$ cat src/rtl/mem_arb_pkg.sv
// ---------------------------------------------------------------------------
// mem_arb_pkg
//
// Shared definitions for the unified-memory port arbiter.
//   - arb_state_t            : FSM state encoding (IDLE=0, ISSUE=1, WAIT=2, RESP=3)
//   - PORT_CPU / PORT_DMA    : bit index of each requester in grant/req vectors
//   - TIMEOUT_CYCLES_DEFAULT : default WAIT-state cycle limit
//   - timeoutCntWidth()      : width of the WAIT-state counter for a given limit
// ---------------------------------------------------------------------------
package mem_arb_pkg;

    typedef enum logic [1:0] {
        IDLE  = 2'd0,
        ISSUE = 2'd1,
        WAIT  = 2'd2,
        RESP  = 2'd3
    } arb_state_t;

    localparam int PORT_CPU = 0;
    localparam int PORT_DMA = 1;

    localparam int TIMEOUT_CYCLES_DEFAULT = 255;

    // The counter must be able to hold the limit itself and is never
    // narrower than 8 bits.
    function automatic int timeoutCntWidth(input int cycles);
        int w;
        w = $clog2(cycles + 1);
        if (w < 8) begin
            w = 8;
        end
        return w;
    endfunction

endpackage

$ cat src/rtl/rr_pick2.sv
// ---------------------------------------------------------------------------
// rr_pick2
//
// Combinational two-way round-robin picker.
//   i_req   [1:0] : request vector, bit n = port n
//   i_last        : index of the port granted most recently
//   o_grant [1:0] : one-hot winner, 00 when nobody requests
// A lone requester always wins; on contention the port that was not
// granted last wins, so neither side can starve the other.
// ---------------------------------------------------------------------------
module rr_pick2
    import mem_arb_pkg::*;
(
    input  logic [1:0] i_req,
    input  logic       i_last,
    output logic [1:0] o_grant
);

    always_comb begin
        o_grant = 2'b00;
        unique case (i_req)
            2'b01:   o_grant = 2'b01;
            2'b10:   o_grant = 2'b10;
            2'b11: begin
                if (i_last == 1'(PORT_DMA)) begin
                    o_grant = 2'b01;
                end else begin
                    o_grant = 2'b10;
                end
            end
            default: o_grant = 2'b00;
        endcase
    end

endmodule

$ cat src/rtl/mem_port_arbiter.sv
// ---------------------------------------------------------------------------
// mem_port_arbiter
//
// Shares the single unified instruction/data memory between the CPU core
// (port 0) and the program loader / DMA engine (port 1). One transaction is
// in flight at a time: IDLE -> ISSUE -> WAIT -> RESP -> IDLE.
//
// Ports:
//   clk, reset            : clock, synchronous active-high reset
//   reqN/weN/addrN/wdataN : request side of port N (N = 0 CPU, 1 DMA)
//   doneN                 : one-cycle completion pulse back to port N
//   rdata                 : read data, valid while any doneN is high
//   err                   : timeout flag, valid with doneN
//   mem_req               : one-cycle transaction strobe to memory
//   mem_we/addr/wdata     : latched transaction fields to memory
//   mem_rdata, mem_done   : memory response
//   busy                  : high whenever the FSM is not in IDLE
//   grant                 : one-hot owner of the current transaction
//
// Build option: define MEM_ARB_TIMEOUT_EN to bound the WAIT state to
// TIMEOUT_CYCLES cycles; a timed-out transaction completes with err=1 and
// rdata=0. Without it WAIT waits forever and err is tied low.
// ---------------------------------------------------------------------------
module mem_port_arbiter
    import mem_arb_pkg::*;
#(
    parameter int AW             = 32,
    parameter int DW             = 32,
    parameter int TIMEOUT_CYCLES = TIMEOUT_CYCLES_DEFAULT
)
(
    input  logic          clk,
    input  logic          reset,
    input  logic          req0,
    input  logic          req1,
    input  logic          we0,
    input  logic          we1,
    input  logic [AW-1:0] addr0,
    input  logic [AW-1:0] addr1,
    input  logic [DW-1:0] wdata0,
    input  logic [DW-1:0] wdata1,
    output logic          done0,
    output logic          done1,
    output logic [DW-1:0] rdata,
    output logic          err,
    output logic          mem_req,
    output logic          mem_we,
    output logic [AW-1:0] mem_addr,
    output logic [DW-1:0] mem_wdata,
    input  logic [DW-1:0] mem_rdata,
    input  logic          mem_done,
    output logic          busy,
    output logic [1:0]    grant
);

    arb_state_t    r_state;
    arb_state_t    w_nextState;

    logic [1:0]    w_req;
    logic [1:0]    w_pick;
    logic          w_timeout;

    logic          r_lastGrant;
    logic [1:0]    r_grant;
    logic          r_we;
    logic [AW-1:0] r_addr;
    logic [DW-1:0] r_wdata;
    logic [DW-1:0] r_rdata;

    assign w_req = {req1, req0};

    rr_pick2 u_pick (
        .i_req   (w_req),
        .i_last  (r_lastGrant),
        .o_grant (w_pick)
    );

    // State register.
    always_ff @(posedge clk) begin
        if (reset) begin
            r_state <= IDLE;
        end else begin
            r_state <= w_nextState;
        end
    end

    // Next-state and state-decoded outputs. A timeout only matters when
    // mem_done is absent, so a simultaneous mem_done still completes normally.
    always_comb begin
        w_nextState = r_state;
        mem_req     = 1'b0;
        busy        = 1'b1;
        done0       = 1'b0;
        done1       = 1'b0;
        unique case (r_state)
            IDLE: begin
                busy = 1'b0;
                if (|w_req) begin
                    w_nextState = ISSUE;
                end
            end
            ISSUE: begin
                mem_req     = 1'b1;
                w_nextState = WAIT;
            end
            WAIT: begin
                if (mem_done || w_timeout) begin
                    w_nextState = RESP;
                end
            end
            RESP: begin
                done0       = r_grant[PORT_CPU];
                done1       = r_grant[PORT_DMA];
                w_nextState = IDLE;
            end
            default: begin
                w_nextState = IDLE;
            end
        endcase
    end

    // Transaction registers: the winner's fields are captured on the edge
    // leaving IDLE so later changes on the request side have no effect, and
    // the grant is released on the edge leaving RESP.
    always_ff @(posedge clk) begin
        if (reset) begin
            r_lastGrant <= 1'(PORT_DMA);
            r_grant     <= 2'b00;
            r_we        <= 1'b0;
            r_addr      <= '0;
            r_wdata     <= '0;
            r_rdata     <= '0;
        end else begin
            unique case (r_state)
                IDLE: begin
                    if (|w_req) begin
                        r_grant     <= w_pick;
                        r_lastGrant <= w_pick[PORT_DMA];
                        if (w_pick[PORT_DMA]) begin
                            r_we    <= we1;
                            r_addr  <= addr1;
                            r_wdata <= wdata1;
                        end else begin
                            r_we    <= we0;
                            r_addr  <= addr0;
                            r_wdata <= wdata0;
                        end
                    end
                end
                WAIT: begin
                    if (mem_done) begin
                        r_rdata <= mem_rdata;
                    end else if (w_timeout) begin
                        r_rdata <= '0;
                    end
                end
                RESP: begin
                    r_grant <= 2'b00;
                end
                default: begin
                end
            endcase
        end
    end

    assign grant     = r_grant;
    assign mem_we    = r_we;
    assign mem_addr  = r_addr;
    assign mem_wdata = r_wdata;
    assign rdata     = r_rdata;

`ifdef MEM_ARB_TIMEOUT_EN
    localparam int CNT_W = timeoutCntWidth(TIMEOUT_CYCLES);

    logic [CNT_W-1:0] r_waitCnt;
    logic             r_err;

    assign w_timeout = (r_state == WAIT) && (r_waitCnt == CNT_W'(TIMEOUT_CYCLES));

    // The counter reads 0 on the first WAIT cycle and k on the (k+1)th, so
    // the FSM leaves WAIT once TIMEOUT_CYCLES full cycles have passed.
    always_ff @(posedge clk) begin
        if (reset) begin
            r_waitCnt <= '0;
            r_err     <= 1'b0;
        end else begin
            if (r_state == WAIT) begin
                r_waitCnt <= r_waitCnt + 1'b1;
            end else begin
                r_waitCnt <= '0;
            end
            if (r_state == WAIT) begin
                if (mem_done) begin
                    r_err <= 1'b0;
                end else if (w_timeout) begin
                    r_err <= 1'b1;
                end
            end else if (r_state == IDLE) begin
                r_err <= 1'b0;
            end
        end
    end

    assign err = r_err && (r_state == RESP);
`else
    assign w_timeout = 1'b0;
    assign err       = 1'b0;
`endif

endmodule

$ cat config.mk
export PLATFORM = asap7
export DESIGN_NAME = mem_port_arbiter
export DESIGN_NICKNAME = d
export VERILOG_FILES = /design/src/rtl/mem_arb_pkg.sv /design/src/rtl/rr_pick2.sv /design/src/rtl/mem_port_arbiter.sv
export SDC_FILE = /design/constraint.sdc
export NUM_CORES = 1
export LEC_CHECK = 0
export BUFFER_PORTS_ARGS = -buffer_cell BUFx2_ASAP7_75t_R
export CAP_MARGIN = 0
export CELL_PAD_IN_SITES_DETAIL_PLACEMENT = 0
export CELL_PAD_IN_SITES_GLOBAL_PLACEMENT = 1
export CORE_MARGIN = 1.5
export CORE_UTILIZATION = 30
export CORNER = WC
export CTS_CLUSTER_SIZE = 25
export DETAILED_ROUTE_END_ITERATION = 6
export GPL_TIMING_DRIVEN = 1
export PLACE_DENSITY_LB_ADDON = 0.1
export SLEW_MARGIN = 20
export SYNTH_ARGS = -nofsm -noshare
export SYNTH_HDL_FRONTEND = slang
export SYNTH_HIERARCHICAL = 1
export SYNTH_MINIMUM_KEEP_SIZE = 0
export SYNTH_SLANG_ARGS = --single-unit
export TNS_END_PERCENT = 100
$ cat constraint.sdc
# times in ps, capacitances in fF
create_clock -name clk -period 425 [get_ports clk]
set_input_delay 85 -clock clk [delete_from_list [all_inputs] [get_ports clk]]
set_output_delay 85 -clock clk [all_outputs]
set_load 2 [all_outputs]
# == Word-level counts from Yosys, hierarchy flattened ==
# Index checks and enable logic that the tools add are counted.
# word_totals
word_cells,37
ff_bits,102
output_inout_bits,104
inputBits,167
# op_classes
eq_ne,8
reduce_logical,7
muxes,15
# ops
operator,n
32-bit 2-to-1 mux,3
2-bit == test (second input constant),4
2-bit 2-to-1 mux,4
2-bit case mux with 4 select lines,1
2-bit AND reduction,4
2-bit case mux with 3 select lines,1
1-bit 2-to-1 mux,5
2-bit by 1-bit == test with 1-bit output (second input constant),2
2-bit inequality test (second input constant),2
2-bit case mux with 2 select lines,1
2-bit logical NOT,1
2-bit nonzero test,1
2-bit OR reduction,1

# == Depth between registers and ports, before layout ==
# Gate-level depths: netlist of run 1.
# depth
depth_word,4
depth_mapped,8
mapped_depth_nobuf,5

# == Modules after synthesis ==
# The synthesis of run 1 kept the hierarchy.
# by_module_without_submodules
mod,cells_each,area_per_inst_um2,seq_area_each_um2,instances
mem_port_arbiter,709,85.570,29.743,1
rr_pick2,3,0.277,0.000,1

# == Least setup slack after synthesis of run 1 ==
# Ideal clock, no wire load.
# synth_path
path_type,register to register
start,register r_lastGrant
end,register r_addr[10] (netlist: mem_addr[10])
n_path_buf,3
period_less_slack_ps,364.4
stages_incl_launch_ff,9
required_time_ps,417.1
arrival_ps,356.5
setup_ps,7.9
path_slack_ps,60.6
path_cell_list,DFFHQNx1 > INVx1 > AOI21x1 > BUFx2 > BUFx2 > AND2x2 > AO21x1 > OA211x2 > BUFx6f
# synth_between
elab_chain_cells,3
# synth_rtl
item,line,rtl
start: declaration,mem_port_arbiter.sv:63,logic r_lastGrant;
start signal: assignment,mem_port_arbiter.sv:127,r_lastGrant <= 1'(PORT_DMA);
start signal: assignment,mem_port_arbiter.sv:138,r_lastGrant <= w_pick[PORT_DMA];
2-bit 2-to-1 mux,rr_pick2.sv:25,if (i_last == 1'(PORT_DMA)) begin
2-bit case mux with 3 select lines,rr_pick2.sv:21,unique case (i_req)
named net w_pick[1],mem_port_arbiter.sv:60,logic [1:0] w_pick;
32-bit 2-to-1 mux,mem_port_arbiter.sv:139,if (w_pick[PORT_DMA]) begin
end signal: assignment,mem_port_arbiter.sv:141,r_addr <= addr1;
end signal: assignment,mem_port_arbiter.sv:145,r_addr <= addr0;
end: declaration,mem_port_arbiter.sv:66,logic [AW-1:0] r_addr;
# The timed path passes the listed nets, and every way through them passes these cells.
# A chain may end at the register's enable or synchronous reset.

# == Final worst setup path of run 1 ==
# layout_path
start,register r_state[1]
end,output done1
# layout_between
elab_chain_cells,2
# layout_rtl
item,line,rtl
start: declaration,mem_port_arbiter.sv:56,arb_state_t r_state;
start signal: assignment,mem_port_arbiter.sv:83,r_state <= w_nextState;
2-bit == test,mem_port_arbiter.sv:95,unique case (r_state)
1-bit 2-to-1 mux,mem_port_arbiter.sv:95,
end: declaration,mem_port_arbiter.sv:43,"output logic done1,"
# No other way between the ends.

==> results of run 1 <==
[cells in the mapped netlist (all sizes together)]
master | n | area (um2)
BUF | 151 | 17.28
INV | 110 | 4.826
DFFHQN | 102 | 29.74
OA211 | 98 | 11.43
AO21 | 68 | 5.949
AND2 | 67 | 5.861
OR2 | 66 | 5.832
OR4 | 32 | 3.266
NAND2 | 4 | 0.3499
OR3 | 4 | 0.3499
AOI21 | 3 | 0.3499
OA21 | 3 | 0.3062
AND3 | 2 | 0.1750
NOR2 | 1 | 0.08748
TIELO | 1 | 0.04374
[routing by layer]
metal	vias to the layer above	track usage, %
M7	-	0
M6	0	0
M5	0	3.263
M4	147	4.007
M3	403	12.11
M2	3103	14.17
M1	2518	-
[repair_timing]
item,4_1_cts,5_1_grt
gates resized for setup,5,4
cloned,0,0
hold buffers,1,0
pin swaps,0,1
endpoints found under the hold margin,2,0
setup buffers,2,1
setup endpoints to repair,3,4
[where the power goes]
part / internal, W / switching, W / total (W)
registers: 0.000262 / 0.00000709 / 0.000270
logic: 0.000116 / 0.0000952 / 0.000212
clock network: 0.0000662 / 0.0000855 / 0.000152
total: 0.000445 / 0.000188 / 0.000634
[kinds of logic after synthesis]
logic type             Yosys count
other                            1
AO/OA/AOI/OAI                  172
AND/OR/NAND/NOR                176
buffers and inverters          261
flip-flops                     102
[worst max-delay path, delay by kind of cell, from the launching register on]
| family | cells | cell delay, ps |
|---|---|---|
| flip-flops | 1 | 105 |
| buffers and inverters | 3 | 81 |
| AND/OR/NAND/NOR | 1 | 42 |
[worst max path at each step]
stage	startpoint	endpoint	slack (ps)
after global routing	r_state[1]$_SDFFE_PP0P_	done1	-8
after global placement	req1	mem_wdata[5]$_SDFFE_PP0P_	47
after floorplan	r_lastGrant$_SDFFE_PP1P_	mem_addr[10]$_SDFFE_PP0P_	61
final	r_state[1]$_SDFFE_PP0P_	done1	10
after detailed placement	req1	mem_wdata[5]$_SDFFE_PP0P_	45
after CTS	r_state[1]$_SDFFE_PP0P_	done0	0.05
[flip-flops by register name, summed over array words and instances, names as in the netlist]
name	count
mem_addr	32
r_lastGrant	1
mem_wdata	32
r_state	2
rdata	32
grant	2
mem_we	1
[cell type report]
type	count	area, um2	share of cell area, %
repair buffers	291	22.06	22.69
tie cells	1	0.04374	0.04500
clock inverters	4	1.123	1.155
well taps	124	3.616	3.720
multi-input cells	348	34.03	35.01
inverters	110	4.899	5.040
clock buffers	12	1.677	1.725
flip-flops and latches	102	29.76	30.61
[per-stage QoR]
stage	setup slack (ps)	cells	TNS [ps]	instance area, um2	hold WS [ps]
final	10.37	992	0	97.20	29.51
after global routing	-7.933	992	-14.17	97.20	25.45
after CTS	0.05343	991	0	96.99	24.47
after detailed placement	45.21	972	0	93.79	103.5
after global placement	47.17	972	0	93.79	103.6
after floorplan	60.59	712	0	85.85	76.32
==> metrics.md, run 1 <==
| Metric | Value |
|---|---|
| Wire per inst | `2.299 um` |
| R2R cell count | `6` |
| Num rows | `62` |
| FF+latch count, synth | `just over 100` |
| Status | `complete, no violations` |
| LEAKAGE | `approximately 1200 nW` |
| Chip Height | `19.92 um` |
| Post-route DRC | `0` |
| Hold_sp | `reset` |
| Synth Instances | `712` |
| Reg2reg setup slack | `41 ps` |
| Wl on M2 | `893 um` |
| Clock buffers created by TritonCTS | `9` |
| CP max stage delay | `105 ps` |
| Syn Area/Cell | `0.1206 um2` |
| First-pass GRT wire length | `3344 um` |
| Worst-margin pin slew | `186.6 ps` |
| Grt ovf | `0` |
| Largest net degree at the start of global routing | `46` |
| Sequential area share after synthesis | `34.65%` |
| Remaining antenna violation count after routing | `0` |
| Vias in the first global route | `6121` |
| Area Growth Syn to Fin | `13.23%` |
| IO Pins | `271` |
| Worst Path Required | `roughly 340 ps` |
| Routed wl M3 | `about 920 um` |
| WL M4 | `about 270 um` |
| Die area | `396.6 um2` |
| Synthesized cell area | `85.85 um2` |
| Compound-Gate Fraction of Synth Area | `21.01%` |
| Dpl hpwl | `~1700 um` |
| Hold-critical path depth | `3` |
| Max-cap check violation count | `0` |
| Setup crit end kind | `output pin` |
| Root buf cell | `BUFx4` |
| Worst VDD drop | `between 1500 and 2000 uV` |
| Relative slew margins | `41.68%` |
| # port buffers | `approximately 270` |
| Cell Chain, Critical Path | `BUFx6f, OR3x1, INVx1, BUFx3` |
| Initial Util | `30.34%` |
| Simple logic cell fraction of the synthesized area | `18.55%` |
| H-tree depth | `3` |
| Fin crit period | `414.6 ps` |
| Xor and xnor area share after synthesis | `0%` |
| CP max stage cell | `DFFHQNx2` |
| R2R Path Start | `r_state[1]$_SDFFE_PP0P_` |
| Uppermost layer routed | `M5` |
| Share of cells above drive strength 1 | `63.13%` |
| Post-layout util | `34.36%` |
| Fin. max-slew vios | `0` |
| Leading cell type in the layout, fill and taps excluded | `BUFx2` |
| Largest family of logic cells by synthesized area | `buffers and inverters` |
| Total Power | `about 0.00063 W` |
| Nets | `~1000` |
| # fillers | `1459` |
| Clk buf depth | `2` |
| Startpoint Class | `flop` |
| DR pass1 iterations | `2` |
| Setup violators final | `0` |
| RSZ-0062 raised after global routing | `true` |
| CP Data Arrival Time | `330 ps` |
| Gr usage total | `6.779%` |
| Die W | `roughly 20 um` |
| Clock Pin Slew Worst Setup and Hold Paths | `50 ps` |
| Post-synth net total | `between 800 and 900` |
| DR vias/cell | `6.221` |
| Skew final | `7.501 ps` |
| Max Clock Freq | `2.412 GHz` |
| Distinct cell type count after synthesis | `20` |
| Final WL | `~2300 um` |
| Hold Path End | `grant[0]$_SDFFE_PP0P_` |
| Placer Congestion | `0.5304` |
| Vias post-DR | `6171` |
| Worst skew pair latency | `100 ps` |
| Most frequent cells in the layout | `273 x BUFx2, 106 x INVx1, 101 x DFFHQNx1, 98 x OA211x2` |
| Final Cycle Share | `97.56%` |
| Fin. Hold Viols | `0` |
| N_diodes | `0` |
| Hold/Removal Path Class | `input port to flop` |
| Clk sinks | `102` |
| P per Cell Area | `about 6500 nW/um2` |
| CP Class | `flop to output pin` |
| Drt initial violations | `approximately 120` |
| CTS tree | `built` |
| Worst R2R End | `rdata[21]$_SDFFE_PP0P_` |
| Synthesized-area fraction occupied by adder cells | `0%` |
| Synth Warn # | `33` |
| Core Box Area | `282.9 um2` |
| Worst Path Max Fanout | `6` |
Power figures use the tool's default switching activity.
==> run 2: changes to the inputs <==
--- a/config.mk
+++ b/config.mk
@@ -9,6 +9,7 @@
 export CAP_MARGIN = 0
 export CELL_PAD_IN_SITES_DETAIL_PLACEMENT = 0
 export CELL_PAD_IN_SITES_GLOBAL_PLACEMENT = 1
+export CORE_ASPECT_RATIO = 2
 export CORE_MARGIN = 1.5
 export CORE_UTILIZATION = 30
 export CORNER = WC
==> metrics.md, run 2 (synthesis gave the netlist of run 1 again) <==
| Metric | Value |
|---|---|
| Status | `complete, no violations` |
| Skew final | `roughly 5.4 ps` |
| Dpl hpwl | `~1800 um` |
| Worst-margin pin slew | `125.3 ps` |
| Wire per inst | `roughly 2.2 um` |
| H-tree depth | `3` |
| Setup TNS Final | `0 ps` |
| Max Clock Freq | `approximately 2.5 GHz` |
| Setup violators final | `0` |
| CTS tree | `built` |
| Fin. max-slew vios | `0` |
| First-pass GRT wire length | `3495 um` |
| Die W | `roughly 15 um` |
| Share of cells above drive strength 1 | `between 60% and 70%` |
| Initial Util | `30.28%` |
| Root buf cell | `BUFx8` |
| Post-route DRC | `0` |
| LEAKAGE | `1242 nW` |
| CP Class | `flop to output pin` |
| Hold/Removal Path Class | `input port to flop` |
| Chip Height | `26.92 um` |
| Fin. Hold Viols | `0` |
| Layout Cells excl Fill | `1042` |
| Most frequent cells in the layout | `274 x BUFx2, 107 x INVx1, 101 x DFFHQNx1, 98 x OA211x2` |
| Largest net degree at the start of global routing | `72` |
| Area Growth Syn to Fin | `14.50%` |
| # port buffers | `roughly 270` |
| Leading cell type in the layout, fill and taps excluded | `BUFx2` |
| Startpoint Class | `flop` |
| Worst skew pair latency | `between 80 and 90 ps` |
| IO Pins | `~270` |
| Die area | `402.8 um2` |
| Fin crit period | `406.3 ps` |
| CP Data Arrival Time | `321 ps` |
| Clk buf depth | `2` |
| # fillers | `~1500` |
| Worst Path Max Fanout | `4` |
| Vias in the first global route | `6068` |
| Remaining antenna violation count after routing | `0` |
| Vias post-DR | `6157` |
| Worst Path Required | `roughly 340 ps` |
| Clk sinks | `102` |
| N_diodes | `0` |
| DR pass1 iterations | `4` |
| P per Cell Area | `6531 nW/um2` |
| Setup crit end kind | `output pin` |
| DP Cell Count | `roughly 1000` |
| Final Cycle Share | `95.60%` |
| Final WL | `roughly 2300 um` |
| Drt initial violations | `102` |
| Core Box Area | `roughly 280 um2` |
| CTS Hold Buffers Added | `0` |
| RSZ-0062 raised after global routing | `false` |
| Gr usage total | `under 10%` |
| Worst VDD drop | `~1800 uV` |
| Max-cap check violation count | `0` |
| Grt ovf | `0` |
| Relative slew margins | `approximately 61%` |
| DR vias/cell | `5.909` |
| Nets | `1028` |
| Clock Pin Slew Worst Setup and Hold Paths | `approximately 30 ps` |
| Num rows | `between 80 and 90` |
| Clock buffers created by TritonCTS | `9` |
| Placer Congestion | `0.5674` |
-- run 2: cell types whose count changed in the layout (fill, tap and decap cells not counted), sizes merged --
cell | previous run | this run
CKINVDC | 3 | 0
BUF | 303 | 302
INV | 111 | 113
-- run 2: worst max-delay path, stage by stage, from the launching register on --
cell and delay (ps):
DFFHQNx2 109, BUFx12f 37, OR3x1 44, INVx1 14, BUFx2 34
-- run 2: area by class of cell --
type	count	area, um2	share of cell area [%]
clock buffer	13	2.129	2.166
clock inverter	3	0.2916	0.2966
inverter	110	4.884	4.969
multi-input combinational	348	33.97	34.56
sequential	102	29.76	30.27
tap	176	5.132	5.221
tie	1	0.04374	0.04450
timing repair buffer	289	22.09	22.47
-- run 2: final timing paths --
kind / startpoint / to / slack, ps / depth (start not counted)
worst max-delay path: r_state[1]$_SDFFE_PP0P_ / done1 / 19 / 4
worst min-delay path: reset / grant[0]$_SDFFE_PP0P_ / 29 / 2
worst max register to register: r_state[1]$_SDFFE_PP0P_ / mem_addr[13]$_SDFFE_PP0P_ / 22 / 5
worst min register to register: grant[1]$_SDFFE_PP0P_ / grant[1]$_SDFFE_PP0P_ / 104 / 2
-- run 2: timing repair --
item	in CTS	in global routing
resized for setup	3	2
setup endpoints to repair	3	2
setup buffers	1	2
cloned	0	1
-- run 2: where the power goes --
| part | internal [W] | leakage (nW) | switching [W] |
|---|---|---|---|
| clock | 0.0000775 | 44.6 | 0.0000794 |
| combinational | 0.000116 | 916 | 0.0000960 |
| sequential | 0.000264 | 282 | 0.00000734 |
-- run 2: per-stage QoR --
step	setup slack [ps]	utilization, %	hold WS (ps)	power (W)	cell area (um2)
floorplan	60.59	-	76.32	0.0004943	85.85
global placement	44.03	33.63	104.0	0.0004932	95.35
detailed placement	42.48	33.63	104.0	0.0004940	95.35
CTS	1.109	34.56	23.67	0.0006497	97.99
global route	5.638	34.67	23.89	0.0006688	98.30
finish	18.70	34.67	29.36	0.0006420	98.30
-- run 2: layer usage --
metal	vias up	routed length (um)	track usage (%)
M4	112	329	5.144
M1	2514	-	-
M6	0	0	0
M7	-	0	0
M5	0	118	2.755
M2	3109	877	13.75
M3	422	1016	12.56
==> run 3: changes to the inputs <==
--- a/config.mk
+++ b/config.mk
@@ -11,7 +11,7 @@
 export CELL_PAD_IN_SITES_GLOBAL_PLACEMENT = 1
 export CORE_ASPECT_RATIO = 2
 export CORE_MARGIN = 1.5
-export CORE_UTILIZATION = 30
+export CORE_UTILIZATION = 38
 export CORNER = WC
 export CTS_CLUSTER_SIZE = 25
 export DETAILED_ROUTE_END_ITERATION = 6
==> metrics.md, run 3 (synthesis gave the netlist of run 1 again) <==
| Metric | Value |
|---|---|
| Clk buf depth | `2` |
| Max-cap check violation count | `0` |
| DR pass1 iterations | `3` |
| R2R cell count | `6` |
| Clk sinks | `102` |
| Clock buffers created by TritonCTS | `9` |
| Worst skew pair latency | `98 ps` |
| LEAKAGE | `approximately 1200 nW` |
| CTS tree | `built` |
| Hold/Removal Path Class | `input port to flop` |
| Status | `complete, no violations` |
| DR vias/cell | `6.160` |
| Vias post-DR | `6302` |
| Num rows | `78` |
| Share of cells above drive strength 1 | `63.09%` |
| N_diodes | `0` |
| Post-route DRC | `0` |
| Worst VDD drop | `2589 uV` |
| IO Pins | `271` |
| Worst Path Max Fanout | `4` |
| Leading cell type in the layout, fill and taps excluded | `BUFx2` |
| Max Clock Freq | `2.394 GHz` |
| Setup crit end kind | `output pin` |
| Dpl hpwl | `between 1500 and 2000 um` |
| Vias in the first global route | `6206` |
| First-pass GRT wire length | `3332 um` |
| Remaining antenna violation count after routing | `0` |
| Worst Path Required | `340 ps` |
| Drt initial violations | `109` |
| Clock Pin Slew Worst Setup and Hold Paths | `44 ps` |
| Min Hold Slack | `around 33 ps` |
| Fin crit period | `417.7 ps` |
| Nets | `1029` |
| Relative slew margins | `47.40%` |
| Startpoint Class | `flop` |
| Hold-critical path depth | `3` |
| Root buf cell | `BUFx4` |
| Grt ovf | `0` |
| Cell Chain, Critical Path | `BUFx6f, OR3x1, INVx1, BUFx3` |
| Fin. max-slew vios | `0` |
| H-tree depth | `3` |
| Gr usage total | `8.135%` |
| Area Growth Syn to Fin | `13.15%` |
| RSZ-0062 raised after global routing | `true` |
| Initial Util | `38.51%` |
| Fin. Hold Viols | `0` |
| Chip Height | `24.26 um` |
| CP max stage cell | `DFFHQNx2` |
| Core Box Area | `approximately 220 um2` |
| Largest net degree at the start of global routing | `66` |
| Die area | `330.6 um2` |
| Wire per inst | `2.227 um` |
| CP Class | `flop to output pin` |
| Setup ws final | `7.256 ps` |
| Worst-margin pin slew | `~170 ps` |
| Setup violators final | `0` |
| P per Cell Area | `6309 nW/um2` |
| # port buffers | `269` |
| CP max stage delay | `109 ps` |
| Final Cycle Share | `98.29%` |
| Placer Congestion | `0.5535` |
| Skew final | `4.984 ps` |
| CP Data Arrival Time | `333 ps` |
| Most frequent cells in the layout | `271 x BUFx2, 106 x INVx1, 101 x DFFHQNx1, 98 x OA211x2, 67 x AO21x1` |
| Die W | `approximately 14 um` |
| Final WL | `2278 um` |
| Pre-CTS WS | `~30 ps` |
-- run 3: cell count changes in the layout (fill, tap and decap cells not counted), sizes merged --
cell / change
INV: +1
-- run 3: power breakdown --
| group | internal, W | switching (W) |
|---|---|---|
| Clock | 0.0000523 | 0.0000772 |
| Sequential | 0.000262 | 0.00000708 |
| Combinational | 0.000117 | 0.0000956 |
| Total | 0.000432 | 0.000180 |
-- run 3: critical path: cells and delay by family (launching register included) --
family	cells	cell delay (ps)
simple gates	1	44
buf+inv	3	80
flops	1	109
-- run 3: path summary, 6_finish.rpt --
kind | startpoint | endpoint | slack (ps)
worst max-delay path | r_state[1]$_SDFFE_PP0P_ | done1 | 7
worst min-delay path | reset | grant[0]$_SDFFE_PP0P_ | 33
worst max register to register | r_state[1]$_SDFFE_PP0P_ | mem_wdata[4]$_SDFFE_PP0P_ | 14
worst min register to register | grant[0]$_SDFFE_PP0P_ | grant[0]$_SDFFE_PP0P_ | 105
-- run 3: cell type report --
| class | count | area (um2) |
|---|---|---|
| tie cells | 1 | 0.04374 |
| fillers | 1278 | 125.8 |
| flip-flops and latches | 102 | 29.76 |
| well taps | 156 | 4.549 |
| clock inverters | 4 | 0.3208 |
| clock buffers | 12 | 1.443 |
| inverters | 110 | 4.899 |
| multi-input cells | 348 | 34.09 |
| repair buffers | 290 | 22.03 |
-- run 3: what timing repair did --
| item | in CTS | in global routing |
|---|---|---|
| setup buffers | 3 | 0 |
| pin swaps | 0 | 1 |
| hold buffers | 1 | 0 |
| hold endpoints to repair | 1 | 0 |
| endpoints found under the setup margin | 1 | 4 |
| resized for setup | 5 | 9 |
-- run 3: layer usage --
metal	global-route usage (%)	routed length, um	part of all wire (%)
M4	5.450	334	15
M6	0	0	0
M2	15.59	784	34
M7	0	0	0
M5	5.040	208	9.1
M3	14.45	951	42
-- run 3: through the flow --
stage          utilization (%)  instances  TNS [ps]   power, W  cell area [um2]
6_report                 43.58       1023         0  0.0006128            97.13
5_1_grt                  43.58       1023    -22.95  0.0006365            97.13
3_3_place_gp             42.44       1003         0  0.0004903            94.60
4_1_cts                  43.45       1023    -5.265  0.0006178            96.85
3_5_place_dp             42.44       1003         0  0.0004916            94.60
2_1_floorplan                -        712         0  0.0004943            85.85
